## src/rtl/switch_debouncer_pkg.sv

```systemverilog
// switch_debouncer_pkg: shared defaults and per-bit FSM encoding for the switch debouncer.
package switch_debouncer_pkg;
    localparam int DEF_DEBOUNCE_CYCLES = 50000;
    localparam int DEF_CNT_W = 16;
    localparam int SW_W = 4;
    typedef enum logic {
        STABLE   = 1'b0,
        COUNTING = 1'b1
    } db_state_e;
endpackage

```

## src/rtl/debounce_bit.sv

```systemverilog
// debounce_bit: two-flop synchroniser, stability counter and FSM for one switch.
// changed is combinational and marks the edge on which clean takes the new value.
module debounce_bit
    import switch_debouncer_pkg::*;
#(
    parameter int DEBOUNCE_CYCLES = DEF_DEBOUNCE_CYCLES,
    parameter int CNT_W = DEF_CNT_W
) (
    input  logic clock,
    input  logic reset_n,
    input  logic raw,
    output logic clean,
    output logic changed,
    output logic cnt_nz
);
    localparam logic [CNT_W-1:0] LAST = CNT_W'(DEBOUNCE_CYCLES - 1);
    logic s1, s2, clean_next;
    logic [CNT_W-1:0] cnt, cnt_next;
    db_state_e state, state_next;
    always_ff @(posedge clock or negedge reset_n) begin
        if (!reset_n) begin
            s1    <= 1'b0;
            s2    <= 1'b0;
            clean <= 1'b0;
            cnt   <= '0;
            state <= STABLE;
        end else begin
            s1    <= raw;
            s2    <= s1;
            clean <= clean_next;
            cnt   <= cnt_next;
            state <= state_next;
        end
    end
    // Acceptance happens on the edge where the counter already holds DEBOUNCE_CYCLES-1,
    // so the counter never has to represent DEBOUNCE_CYCLES itself.
    always_comb begin
        state_next = state;
        cnt_next   = cnt;
        clean_next = clean;
        changed    = 1'b0;
        if (state == STABLE) begin
            state_next = (s2 != clean) ? COUNTING : STABLE;
            cnt_next   = (s2 != clean) ? CNT_W'(1) : '0;
        end else if (s2 == clean) begin
            state_next = STABLE;
            cnt_next   = '0;
        end else if (cnt == LAST) begin
            state_next = STABLE;
            cnt_next   = '0;
            clean_next = s2;
            changed    = 1'b1;
        end else begin
            cnt_next = cnt + CNT_W'(1);
        end
    end
    assign cnt_nz = (cnt_next != '0);
endmodule

```

## src/rtl/switch_debouncer.sv

```systemverilog
// switch_debouncer: debounces four raw switches for Reg and issues a one-cycle load
// strobe whenever the debounced word changes.
module switch_debouncer
    import switch_debouncer_pkg::*;
#(
    parameter int DEBOUNCE_CYCLES = DEF_DEBOUNCE_CYCLES,
    parameter int CNT_W = DEF_CNT_W
) (
    input  logic            clock,
    input  logic            reset_n,
    input  logic [SW_W-1:0] sw_raw,
    output logic            sw1,
    output logic            sw2,
    output logic            sw3,
    output logic            sw4,
    output logic            enabling,
    output logic            busy
);
    logic [SW_W-1:0] clean, changed, cnt_nz;
    for (genvar i = 0; i < SW_W; i++) begin : g_bit
        debounce_bit #(
            .DEBOUNCE_CYCLES(DEBOUNCE_CYCLES),
            .CNT_W(CNT_W)
        ) u_bit (
            .clock(clock),
            .reset_n(reset_n),
            .raw(sw_raw[i]),
            .clean(clean[i]),
            .changed(changed[i]),
            .cnt_nz(cnt_nz[i])
        );
    end
    assign {sw4, sw3, sw2, sw1} = clean;
    always_ff @(posedge clock or negedge reset_n) begin
        if (!reset_n) begin
            enabling <= 1'b0;
            busy     <= 1'b0;
        end else begin
            enabling <= |changed;
            busy     <= |cnt_nz;
        end
    end
endmodule
```

## config.mk

```make
export PLATFORM = ihp-sg13g2
export DESIGN_NAME = switch_debouncer
export DESIGN_NICKNAME = d
export VERILOG_FILES = /design/src/rtl/switch_debouncer_pkg.sv /design/src/rtl/debounce_bit.sv /design/src/rtl/switch_debouncer.sv
export SDC_FILE = /design/constraint.sdc
export NUM_CORES = 1
export LEC_CHECK = 0
export ABC_CLOCK_PERIOD_IN_PS = 1800
export BUFFER_PORTS_ARGS = -buffer_cell sg13g2_buf_2
export CAP_MARGIN = 20
export CORE_MARGIN = 24
export CORE_UTILIZATION = 62
export DETAILED_ROUTE_END_ITERATION = 10
export GPL_TIMING_DRIVEN = 0
export HOLD_SLACK_MARGIN = 0.15
export PLACE_DENSITY = 0.82
export SLEW_MARGIN = 0
export SYNTH_ARGS = -nofsm -noshare
export SYNTH_HDL_FRONTEND = slang
export SYNTH_SLANG_ARGS = --single-unit
```

## constraint.sdc

```tcl
create_clock -name clock -period 1.8 [get_ports clock]
set_input_delay 0.27 -clock clock [delete_from_list [all_inputs] [get_ports clock]]
set_output_delay 0.27 -clock clock [all_outputs]
set_load 0.02 [all_outputs]
```

; ---- Word level (Yosys, flattened, before mapping)
; Index checks and enable logic that the tools add are counted.
[totals]
reg_bits = 82
inputBits = 6
output_inout_bits = 6
elab_cells = 96
[op_classes]
addsub = 4
n_eq_ne = 12
mux = 44
bitwise_logic = 4
reduce_logical = 10
[ops]
columns = op, count
row1 = 2-to-1 mux 16 bit, 12
row2 = adder 16 x 1 -> 16 bit (second input constant), 4
row3 = == test 16 bit (second input constant), 4
row4 = nonzero test 16 bit, 4
row5 = 2-to-1 mux 1 bit, 32
row6 = AND reduction 3 bit, 4
row7 = OR reduction 4 bit, 2
row8 = == test 1 bit, 4
row9 = != test 1 bit, 4
row10 = inverter 1 bit, 4

; ---- Longest topological paths before layout
; Gate-level depths: netlist of run 1.
[logic_depth]
ltp_word = 6
ltp_mapped = 10
mapped_depth_nobuf = 7

; ---- Modules after synthesis
; From an unflattened synthesis of run 1, not the netlist that was laid out.
[hier_totals]
cells_unflattened = 419
area_unflattened_um2 = 7544.3
[modules_own_cells]
columns = mod, n_inst, cells_per_inst, area_per_inst_um2, seq_area_each_um2
row1 = debounce_bit (g_bit[1].u_bit ...), 3, 102, 1841.6, 979.8
row2 = debounce_bit (g_bit[0].u_bit), 1, 109, 1892.4, 979.8
row3 = switch_debouncer, 1, 4, 127.0, 98.0

; ---- Worst setup path before layout of run 1
; OpenSTA, ideal clock, no wires.
[synth_path]
path_type = reg-to-reg
startpoint = register g_bit[3].u_bit.cnt[3]
endpoint = register busy
setup_time_ns = 0.121
arrival_ns = 1.407
t_required_ns = 1.679
setup_slack_ns = 0.272
path_stages_with_launch = 9
path_buffers = 1
synth_period_minus_slack_ns = 1.528
path_cell_list = dfrbpq_1 buf_1 nand4_1 nor4_1 and2_2 mux2_1 a221oi_1 nand4_1 or3_1
[synth_between]
elab_chain_len = 6
elab_cells_between_ends = 7
cone_classes = add/sub: 1 / eq/ne: 1 / mux: 3 / reduce/logical: 2
[synth_lines]
columns = element, line_no
row1 = from (decl), debounce_bit.sv:18  ; logic [CNT_W-1:0] cnt, cnt_next;
row2 = from (signal assigned), debounce_bit.sv:31  ; cnt <= cnt_next;
row3 = adder 16 x 1 -> 16 bit or == test 16 bit (tied branches), "debounce_bit.sv:54, debounce_bit.sv:48"
row4 = 2-to-1 mux 16 bit *, debounce_bit.sv:48  ; end else if (cnt == LAST) begin
row5 = 2-to-1 mux 16 bit *, debounce_bit.sv:45  ; end else if (s2 == clean) begin
row6 = 2-to-1 mux 16 bit *, debounce_bit.sv:42  ; if (state == STABLE) begin
row7 = nonzero test 16 bit *, debounce_bit.sv:57  ; assign cnt_nz = (cnt_next != '0);
row8 = OR reduction 4 bit *, switch_debouncer.sv:40  ; busy <= |cnt_nz;
row9 = to (signal assigned), switch_debouncer.sv:40
row10 = to (decl), switch_debouncer.sv:17  ; output logic busy
; Mark *: on every way between the ends. The rest lies on a longest branch, timed or not.
; A chain may end at the register's enable or synchronous reset.

; ---- Worst setup path in the final report of run 1
[layout_path]
startpoint = register g_bit[1].u_bit.cnt[1]
endpoint = register busy
[layout_between]
elab_chain_len = 6
elab_cells_between_ends = 7
cone_classes = add/sub: 1 / eq/ne: 1 / mux: 3 / reduce/logical: 2
[layout_lines]
columns = element, line_no
row1 = from (decl), debounce_bit.sv:18
row2 = from (signal assigned), debounce_bit.sv:31
row3 = adder 16 x 1 -> 16 bit or == test 16 bit (tied branches), "debounce_bit.sv:54, debounce_bit.sv:48"
row4 = 2-to-1 mux 16 bit *, debounce_bit.sv:48
row5 = 2-to-1 mux 16 bit *, debounce_bit.sv:45
row6 = 2-to-1 mux 16 bit *, debounce_bit.sv:42
row7 = nonzero test 16 bit *, debounce_bit.sv:57
row8 = OR reduction 4 bit *, switch_debouncer.sv:40
; Marks and branches as above.

==> results of run 1 <==
-- logic make-up (layout without fill, tap and decap cells) --
family / after synthesis / count (layout) / synth area share, %
mux: 6 / 6 / 1.34
simple gates: 232 / 232 / 26.6
buf+inv: 66 / 143 / 7.27
xor+xnor: 55 / 55 / 9.81
flops: 82 / 82 / 49.4
compound gates: 41 / 41 / 5.58
-- worst paths after layout --
kind | start | depth (start not counted) | slack [ns] | to
max | g_bit[1].u_bit.cnt[1]$_DFF_PN0_ | 8 | 0.08 | busy$_DFF_PN0_
min | g_bit[2].u_bit.s1$_DFF_PN0_ | 0 | 0.19 | g_bit[2].u_bit.s2$_DFF_PN0_
max reg2reg | g_bit[1].u_bit.cnt[1]$_DFF_PN0_ | 8 | 0.08 | busy$_DFF_PN0_
min reg2reg | g_bit[2].u_bit.s1$_DFF_PN0_ | 0 | 0.19 | g_bit[2].u_bit.s2$_DFF_PN0_
max in group asynchronous | reset_n | 4 | 1.08 | g_bit[2].u_bit.cnt[13]$_DFF_PN0_
min in group asynchronous | reset_n | 3 | 0.38 | g_bit[1].u_bit.cnt[6]$_DFF_PN0_
-- Yosys cell counts --
cell	count	area (µm²)
buf_2	9	81.6
a221oi_1	6	87.1
and3_1	3	38.1
xor2_1	16	232
nand2b_1	9	81.6
or3_1	3	38.1
a21oi_2	3	43.5
nor2_1	62	450
xnor2_1	39	566
buf_4	3	43.5
nand3b_1	1	12.7
nand3_1	18	163
nand2b_2	1	14.5
buf_8	3	70.8
or3_2	1	14.5
nand2_1	28	203
buf_1	20	145
mux2_1	6	109
nor3_1	25	227
inv_2	1	7.26
nor4_1	18	196
and4_1	4	58.1
nor2b_1	7	63.5
and2_1	8	72.6
or2_2	2	21.8
or2_1	8	72.6
o21ai_1	11	99.8
buf_16	2	90.7
or4_1	4	58.1
a21oi_1	12	109
nor4_2	5	109
inv_1	28	152
and2_2	1	10.9
a21o_1	9	114
nand4_1	24	261
dfrbpq_1	82	4020
-- flip-flops by register name, summed over array words and instances (netlist names) --
register,flops
g_bit.u_bit.cnt,64
g_bit.u_bit.clean,4
g_bit.u_bit.state,4
g_bit.u_bit.s1,4
busy,1
g_bit.u_bit.s2,4
enabling,1
-- through the flow --
stage / utilization [%] / cell area, µm² / hold WS (ns) / setup TNS, ns / worst slack, ns
after global placement: 65.8 / 8240 / 0.184 / 0 / 0.0172
after detailed placement: 67.0 / 8390 / 0.185 / 0 / 0.0260
after CTS: 71.2 / 8920 / 0.190 / 0 / 0.0220
final: 72.2 / 9050 / 0.194 / 0 / 0.0791
after floorplan: - / 8140 / 0.184 / 0 / 0.272
after global routing: 72.2 / 9050 / 0.199 / -0.0200 / -0.0200
-- placed cells by master, fill, tap and decap left out, types with 18 or more instances in the layout --
cell,netlist,routed
buf_8,3,19
nor3_1,25,25
nand3_1,18,18
xnor2_1,39,39
buf_1,20,46
buf_2,9,23
nor2_1,62,62
dfrbpq_1,82,82
nand2_1,28,28
inv_1,28,42
nand4_1,24,24
-- metal layers --
| metal | vias to the layer above | GRT usage, % | routed length (µm) |
|---|---|---|---|
| Metal5 | - | 0 | 0 |
| Metal4 | 0 | 0.601 | 777 |
| Metal3 | 128 | 9.99 | 5310 |
| Metal2 | 1609 | 18.6 | 7170 |
| Metal1 | 1844 | - | - |
-- power breakdown --
group          switching [W]  internal (W)
Combinational      0.0000764     0.0000530
Sequential        0.00000877       0.00248
Clock               0.000473      0.000693
Total               0.000558       0.00322
-- repair_timing --
action | in CTS | in global routing
hold buffers | 4 | 0
endpoints found under the hold margin | 4 | 0
endpoints found under the setup margin | 0 | 1
resized for setup | 0 | 7
setup buffers | 0 | 10
-- layout make-up --
| cell class | count | area, µm² | area share [%] |
|---|---|---|---|
| plain buffers | 37 | 437 | 4.83 |
| inverters | 29 | 160 | 1.76 |
| clock buffers | 17 | 392 | 4.33 |
| flip-flops and latches | 82 | 4020 | 44.4 |
| clock inverters | 14 | 76.2 | 0.842 |
| repair buffers | 46 | 405 | 4.47 |
| multi-input cells | 334 | 3560 | 39.4 |
==> impl_metrics.toml, run 1 <==
[outcome]
status = "complete, but fails checks"
violations = "fanout limit"

[synthesis]
yosys_warnings = 1
synth-seq-cells = 82
syn_area_per_cell_um2 = 16.9
synthesis.nets = 488
ys_types = 36
syn_area_um2 = 8140
seq_area_frac_synth_pct = 49.4
syn_inst = 482

[placement]
port_buffers = 11
post-place-cells = 514
gp_congestion = 0.476
post-dp-hpwl_um = 9960

[finish]
antenna_cells = 0
fin_nets = 553
fillers = 546
areaGrowthSynthToFinish_pct = 11.2
fin_cells = 559
drive_gt1_share_pct = 12.0

[timing]
slew_headroom_pct = 83.7
tightest_slew_ns = 0.408
skew_ns = 0.00393
setup_viol = 0
clock.fmax_mhz = 581
timing.final.crit_share_pct = 95.6
final_hold_viol_count = 0
finalMaxSlewViolations = 0
period_needed_ns = 1.72
drv_fanout = 1

[floorplanning]
initial_utilization_pct = 65.0
tap-cell-count = 0
num_io_pins = 12
die_w_um = 163
row_count = 29
die_h_um = 163
die_area_um2 = 26400
fp.coreArea_um2 = 12500

[drt]
first_pass_iters = 4
ant_nets = 0
post_drt_wl_per_cell_um = 23.7
via_count = 3581
drt_iter0_markers = 212
via_per_inst = 6.41
drc = 0
postRouteWirelength_um = 13300

[power]
p_leak_nw = 273
power.density_nw_per_um2 = 418
ir_drop_mv = 5.14
power_w = 0.00378

[clock_tree]
clkSinkCount = 82
clk_latency_ns = 0.33
cts.clk_slew.worst_paths_ns = 0.03
cts_buffers = 17
cts_tree = "done"
cts_buffer_depth = 2
root_buffer = "buf_4"
htree_levels = 4

[worst_setup_path]
end_kind = "flip-flop"
cpMostUsedCell = "nand4_1"
worstPathCellList = "buf_16 -> nand4_1 -> nor4_2 -> nand3_1 -> xnor2_1 -> a221oi_1 -> nand4_1 -> or3_1"
crit_family = "simple AND/OR/NAND/NOR gates"
cpPeakStageDelay_ns = 0.29
crit_required_ns = 2.01
path_class = "flip-flop to flip-flop"
crit_fanout = 7
path_buf_inv = 1
crit_arrival_ns = 1.94
cp_slowest_cell = "nor4_2"
worstSetupStartpointType = "flip-flop"

[flow_run]
drv_cap = 0

[global_routing]
grt_max_degree = 17
antenna_found_initial = 0
gr-total-overflow = 0
grt_pass1_vias = 3501
grt_first_pass_wirelength_um = 21600
grt.total_usage_pct = 7.04

[hold_path]
hp-class = "flip-flop to flip-flop"
Note: power is estimated with default switching activity, not from simulation.
==> run 2: changes to the inputs <==
--- a/config.mk
+++ b/config.mk
@@ -8,12 +8,14 @@
 export ABC_CLOCK_PERIOD_IN_PS = 1800
 export BUFFER_PORTS_ARGS = -buffer_cell sg13g2_buf_2
 export CAP_MARGIN = 20
+export CELL_PAD_IN_SITES_DETAIL_PLACEMENT = 1
+export CELL_PAD_IN_SITES_GLOBAL_PLACEMENT = 1
 export CORE_MARGIN = 24
-export CORE_UTILIZATION = 62
+export CORE_UTILIZATION = 50
 export DETAILED_ROUTE_END_ITERATION = 10
 export GPL_TIMING_DRIVEN = 0
 export HOLD_SLACK_MARGIN = 0.15
-export PLACE_DENSITY = 0.82
+export PLACE_DENSITY_LB_ADDON = 0.1
 export SLEW_MARGIN = 0
 export SYNTH_ARGS = -nofsm -noshare
 export SYNTH_HDL_FRONTEND = slang
==> run 2 against run 1 <==
The flow still finishes with violations (fanout limit). Critical path depth grew 3. Core utilization shrank 15 points. Total power grew 1.2%. Sequential cell count is the same. Sequential power is essentially flat. Clock skew is essentially flat. Maximum frequency shrank 0.80%. Hold slack gained 0.00077 ns. Combinational power is essentially flat.
==> impl_metrics.toml, run 2 (same netlist as run 1, synthesis figures left out) <==
[drt]
via_per_inst = 6.28
postRouteWirelength_um = 15000
first_pass_iters = 4
via_count = 3523
ant_nets = 0
drc = 0
post_drt_wl_per_cell_um = 26.7
drt_iter0_markers = 179

[timing]
slew_headroom_pct = 83.6
clock.fmax_mhz = 576
final_hold_viol_count = 0
tightest_slew_ns = 0.412
timing.final.crit_share_pct = 96.4
skew_ns = 0.00384
setup_ws_ns = 0.0652
finalMaxSlewViolations = 0
period_needed_ns = 1.73
drv_fanout = 1
tns_ns = 0
setup_viol = 0

[finish]
utilization_pct = 57.5
layout_commonest_cell = "dfrbpq_1"
fin_area_um2 = 9130
layout_common_cells = "dfrbpq_1, nor2_1, buf_1, inv_1, xnor2_1"
top_register = "g_bit.u_bit.cnt"
drive_gt1_share_pct = 12.8
areaGrowthSynthToFinish_pct = 12.2
fin_nets = 555
largest_register_ffs = 64
antenna_cells = 0

[placement]
post-dp-hpwl_um = 11300
pre_cts_slack_ns = -0.0833
port_buffers = 11
place_area_um2 = 8370
gp_congestion = 0.458

[global_routing]
antenna_found_initial = 0
grt_first_pass_wirelength_um = 23500
grt_max_degree = 17
grt.total_usage_pct = 6.70
grt_pass1_vias = 3697
gr-total-overflow = 0

[hold_path]
hp-class = "flip-flop to flip-flop"

[outcome]
status = "complete, but fails checks"
violations = "fanout limit"

[worst_setup_path]
crit_fanout = 8
cp_slowest_cell = "or4_1"
crit_arrival_ns = 1.96
worstSetupStartpointType = "flip-flop"
cpPeakStageDelay_ns = 0.24
path_class = "flip-flop to flip-flop"
worstPathCellList = "buf_8 -> nand4_1 -> buf_4 -> buf_8 -> or4_1 -> o21ai_1 -> buf_4 -> nor2_2 -> nor4_2 -> nand4_1 -> or3_1"
crit_required_ns = 2.02
end_kind = "flip-flop"

[clock_tree]
htree_levels = 4
cts.clk_slew.worst_paths_ns = 0.04
cts_buffer_depth = 2
cts_buffers = 17
root_buffer = "buf_4"
clk_latency_ns = 0.34
cts_tree = "done"
clkSinkCount = 82

[floorplanning]
num_io_pins = 12
die_w_um = 176
tap-cell-count = 0
row_count = 33
fp.coreArea_um2 = 15900
die_h_um = 176
die_area_um2 = 30800
initial_utilization_pct = 51.3

[power]
power.density_nw_per_um2 = 419
ir_drop_mv = 5.08
power_w = 0.00383
p_leak_nw = 417

[flow_run]
drv_cap = 0
## run 2: layer usage
layer   up-vias  wire (µm)  track usage, %
Metal1     1850          -               -
Metal2     1625       8510            17.5
Metal3       48       6190            10.0
Metal5        -          0               0
Metal4        0        280           0.161
## run 2: through the flow
stage | cells | hold slack, ns
after floorplan | 482 | 0.184
after global placement | 493 | 0.184
after detailed placement | 512 | 0.187
after CTS | 547 | 0.197
after global routing | 561 | 0.197
final | 561 | 0.195
## run 2: area by class of cell
| cell class | instances | area, µm² |
|---|---|---|
| buffer | 35 | 452 |
| timing repair buffer | 50 | 454 |
| clock buffer | 17 | 392 |
| clock inverter | 14 | 76.2 |
| multi-input combinational | 334 | 3570 |
| fill | 1026 | 6740 |
| inverter | 29 | 160 |
| sequential | 82 | 4020 |
## run 2: final timing paths
kind	slack (ns)	depth (start not counted)	to	start
worst max-delay path	0.07	11	busy$_DFF_PN0_	g_bit[2].u_bit.cnt[1]$_DFF_PN0_
worst min-delay path	0.19	0	g_bit[2].u_bit.s2$_DFF_PN0_	g_bit[2].u_bit.s1$_DFF_PN0_
worst max register to register	0.07	11	busy$_DFF_PN0_	g_bit[2].u_bit.cnt[1]$_DFF_PN0_
worst min register to register	0.19	0	g_bit[2].u_bit.s2$_DFF_PN0_	g_bit[2].u_bit.s1$_DFF_PN0_
max in group asynchronous	0.85	5	g_bit[3].u_bit.clean$_DFFE_PN0P_	reset_n
min in group asynchronous	0.44	3	g_bit[1].u_bit.cnt[9]$_DFF_PN0_	reset_n
## run 2: worst max-delay path, delay by kind of cell, from the launching register on
kind	cells	cell delay, ns
compound gates	1	0.12
buf+inv	4	0.40
simple gates	6	0.89
flops	1	0.19
## run 2: what timing repair did
action                     CTS  global route
hold buffers                 4             0
setup endpoints to repair    1             1
gates resized for setup      1            17
pin swaps                    1            18
setup buffers                0            16
hold endpoints to repair     4             0
## run 2: power by group
part           total [W]  switching (W)  internal [W]
sequential       0.00249      0.0000117       0.00248
clock            0.00121       0.000512      0.000694
combinational   0.000132      0.0000763     0.0000560
total            0.00383       0.000600       0.00323
==> run 3: changes to the inputs <==
--- a/config.mk
+++ b/config.mk
@@ -6,7 +6,7 @@
 export NUM_CORES = 1
 export LEC_CHECK = 0
 export ABC_CLOCK_PERIOD_IN_PS = 1800
-export BUFFER_PORTS_ARGS = -buffer_cell sg13g2_buf_2
+export BUFFER_PORTS_ARGS = -buffer_cell sg13g2_buf_1
 export CAP_MARGIN = 20
 export CELL_PAD_IN_SITES_DETAIL_PLACEMENT = 1
 export CELL_PAD_IN_SITES_GLOBAL_PLACEMENT = 1
==> run 3 against run 2 <==
The run still ends with fanout limit unresolved. Sequential cell count did not move. Clock power about the same. Non-clock buffer count grew 9. Largest cell class unchanged.
==> impl_metrics.toml, run 3 (same netlist as run 1, synthesis figures left out) <==
[flow_run]
drv_cap = 0

[placement]
post-place-cells = 511
gp_congestion = 0.458
post-dp-hpwl_um = 11200
port_buffers = 11

[timing]
period_needed_ns = 1.70
final_hold_viol_count = 0
drv_fanout = 1
timing.final.crit_share_pct = 94.3
setup_viol = 0
tightest_slew_ns = 0.400
hold-worst-slack_ns = 0.195
skew_ns = 0.00593
clock.fmax_mhz = 589
slew_headroom_pct = 84.1
finalMaxSlewViolations = 0

[worst_setup_path]
r2r-start = "g_bit[3].u_bit.cnt[1]$_DFF_PN0_"
cp_slowest_cell = "nor4_2"
end_kind = "flip-flop"
cpMostUsedCell = "nand4_1"
worstPathCellList = "buf_1 -> nand4_1 -> buf_2 -> nor4_2 -> and2_2 -> mux2_1 -> a221oi_1 -> nand4_1 -> or3_1"
startpoint = "g_bit[3].u_bit.cnt[1]$_DFF_PN0_"
r2r_slack_ns = 0.10
worstSetupStartpointType = "flip-flop"
rr_worst_depth = 9
r2r-end = "busy$_DFF_PN0_"
crit_required_ns = 2.01
crit_arrival_ns = 1.91
crit_fanout = 7
path_class = "flip-flop to flip-flop"
cpPeakStageDelay_ns = 0.19

[floorplanning]
fp.coreArea_um2 = 15900
tap-cell-count = 0
num_io_pins = 12
row_count = 33
die_h_um = 176
initial_utilization_pct = 51.3
die_w_um = 176
die_area_um2 = 30800

[drt]
via_per_inst = 6.31
postRouteWirelength_um = 15000
post_drt_wl_per_cell_um = 26.3
via_count = 3598
drc = 0
first_pass_iters = 4
drt_iter0_markers = 185
ant_nets = 0

[global_routing]
antenna_found_initial = 0
grt.total_usage_pct = 6.71
grt_pass1_vias = 3647
grt-busiest-layer = "Metal2"
grt_first_pass_wirelength_um = 23600
metal4_usage_pct = 0
grtUsagemetal2_pct = 17.5
gr-total-overflow = 0
gr-usage-metal3_pct = 10.1
grt_max_degree = 17

[clock_tree]
root_buffer = "buf_4"
clkSinkCount = 82
cts_buffer_depth = 2
cts.clk_slew.worst_paths_ns = 0.03
clk_latency_ns = 0.33
cts_buffers = 17
cts_tree = "done"
htree_levels = 4

[hold_path]
hp-start = "g_bit[2].u_bit.s1$_DFF_PN0_"
hold_depth = 0
hold_end = "g_bit[2].u_bit.s2$_DFF_PN0_"
hp-class = "flip-flop to flip-flop"

[finish]
fin_nets = 564
areaGrowthSynthToFinish_pct = 12.9
layout_commonest_cell = "dfrbpq_1"
multi_input_area_um2 = 3590
fillers = 1039
antenna_cells = 0
seqCellArea_um2 = 4020
layout_common_cells = "dfrbpq_1, buf_1, nor2_1, inv_1, xnor2_1"
drive_gt1_share_pct = 11.1
top_register = "g_bit.u_bit.cnt"
largest_register_ffs = 64
fin_cells = 570

[power]
ir_drop_mv = 19.9
power.density_nw_per_um2 = 415
p_leak_nw = 409

[outcome]
violations = "fanout limit"
status = "complete, but fails checks"
run 3: layer usage:
| layer | wire, µm | part of all wire, % | vias to the layer above |
|---|---|---|---|
| Metal5 | 6 | 0.040 | - |
| Metal4 | 176 | 1.2 | 2 |
| Metal3 | 6170 | 41 | 51 |
| Metal2 | 8640 | 58 | 1683 |
| Metal1 | - | - | 1862 |
run 3: worst max-delay path, delay by kind of cell (launching register included):
kind,cells,cell delay (ns)
and+or+nand+nor,5,0.83
AOI/OAI and AO/OA,1,0.13
DFF,1,0.17
buffers and inverters,2,0.25
muxes,1,0.18
run 3: area by class of cell:
class | instances | area share (%)
plain buffers | 34 | 4.66
clock buffers | 17 | 4.27
clock inverters | 14 | 0.829
inverters | 29 | 1.74
multi-input cells | 334 | 39.1
flip-flops and latches | 82 | 43.8
repair buffers | 60 | 5.61
run 3: how the worst max path moves through the flow:
stage | to | slack (ns)
global route | busy$_DFF_PN0_ | -0.01
finish | busy$_DFF_PN0_ | 0.10
floorplan | busy$_DFF_PN0_ | 0.27
detailed placement | busy$_DFF_PN0_ | -0.08
global placement | g_bit[0].u_bit.s2$_DFF_PN0_ | -0.71
CTS | busy$_DFF_PN0_ | 0.001
run 3: metrics by stage:
step           utilization (%)  setup TNS (ns)  instance area [µm²]  setup slack (ns)  power [W]
6_report                  57.9               0                 9190             0.103    0.00381
5_1_grt                   57.9         -0.0125                 9190           -0.0125    0.00395
4_1_cts                   56.0               0                 8890           0.00127    0.00383
3_5_place_dp              52.6         -0.0764                 8350           -0.0764    0.00263
3_3_place_gp              51.8          -55.84                 8220            -0.706    0.00263
2_1_floorplan                -               0                 8140             0.272    0.00258
run 3: repair_timing:
| action | in CTS | in global routing |
|---|---|---|
| hold buffers | 4 | 0 |
| setup buffers | 0 | 27 |
| endpoints found under the setup margin | 1 | 1 |
| gates cloned | 0 | 0 |
| hold endpoints to repair | 4 | 0 |
| pin swaps | 1 | 20 |
| resized for setup | 1 | 20 |
run 3: power breakdown:
group / switching [W] / internal (W) / total [W]
logic: 0.0000767 / 0.0000562 / 0.000133
clock network: 0.000499 / 0.000693 / 0.00119
registers: 0.0000122 / 0.00248 / 0.00249
total: 0.000588 / 0.00323 / 0.00381
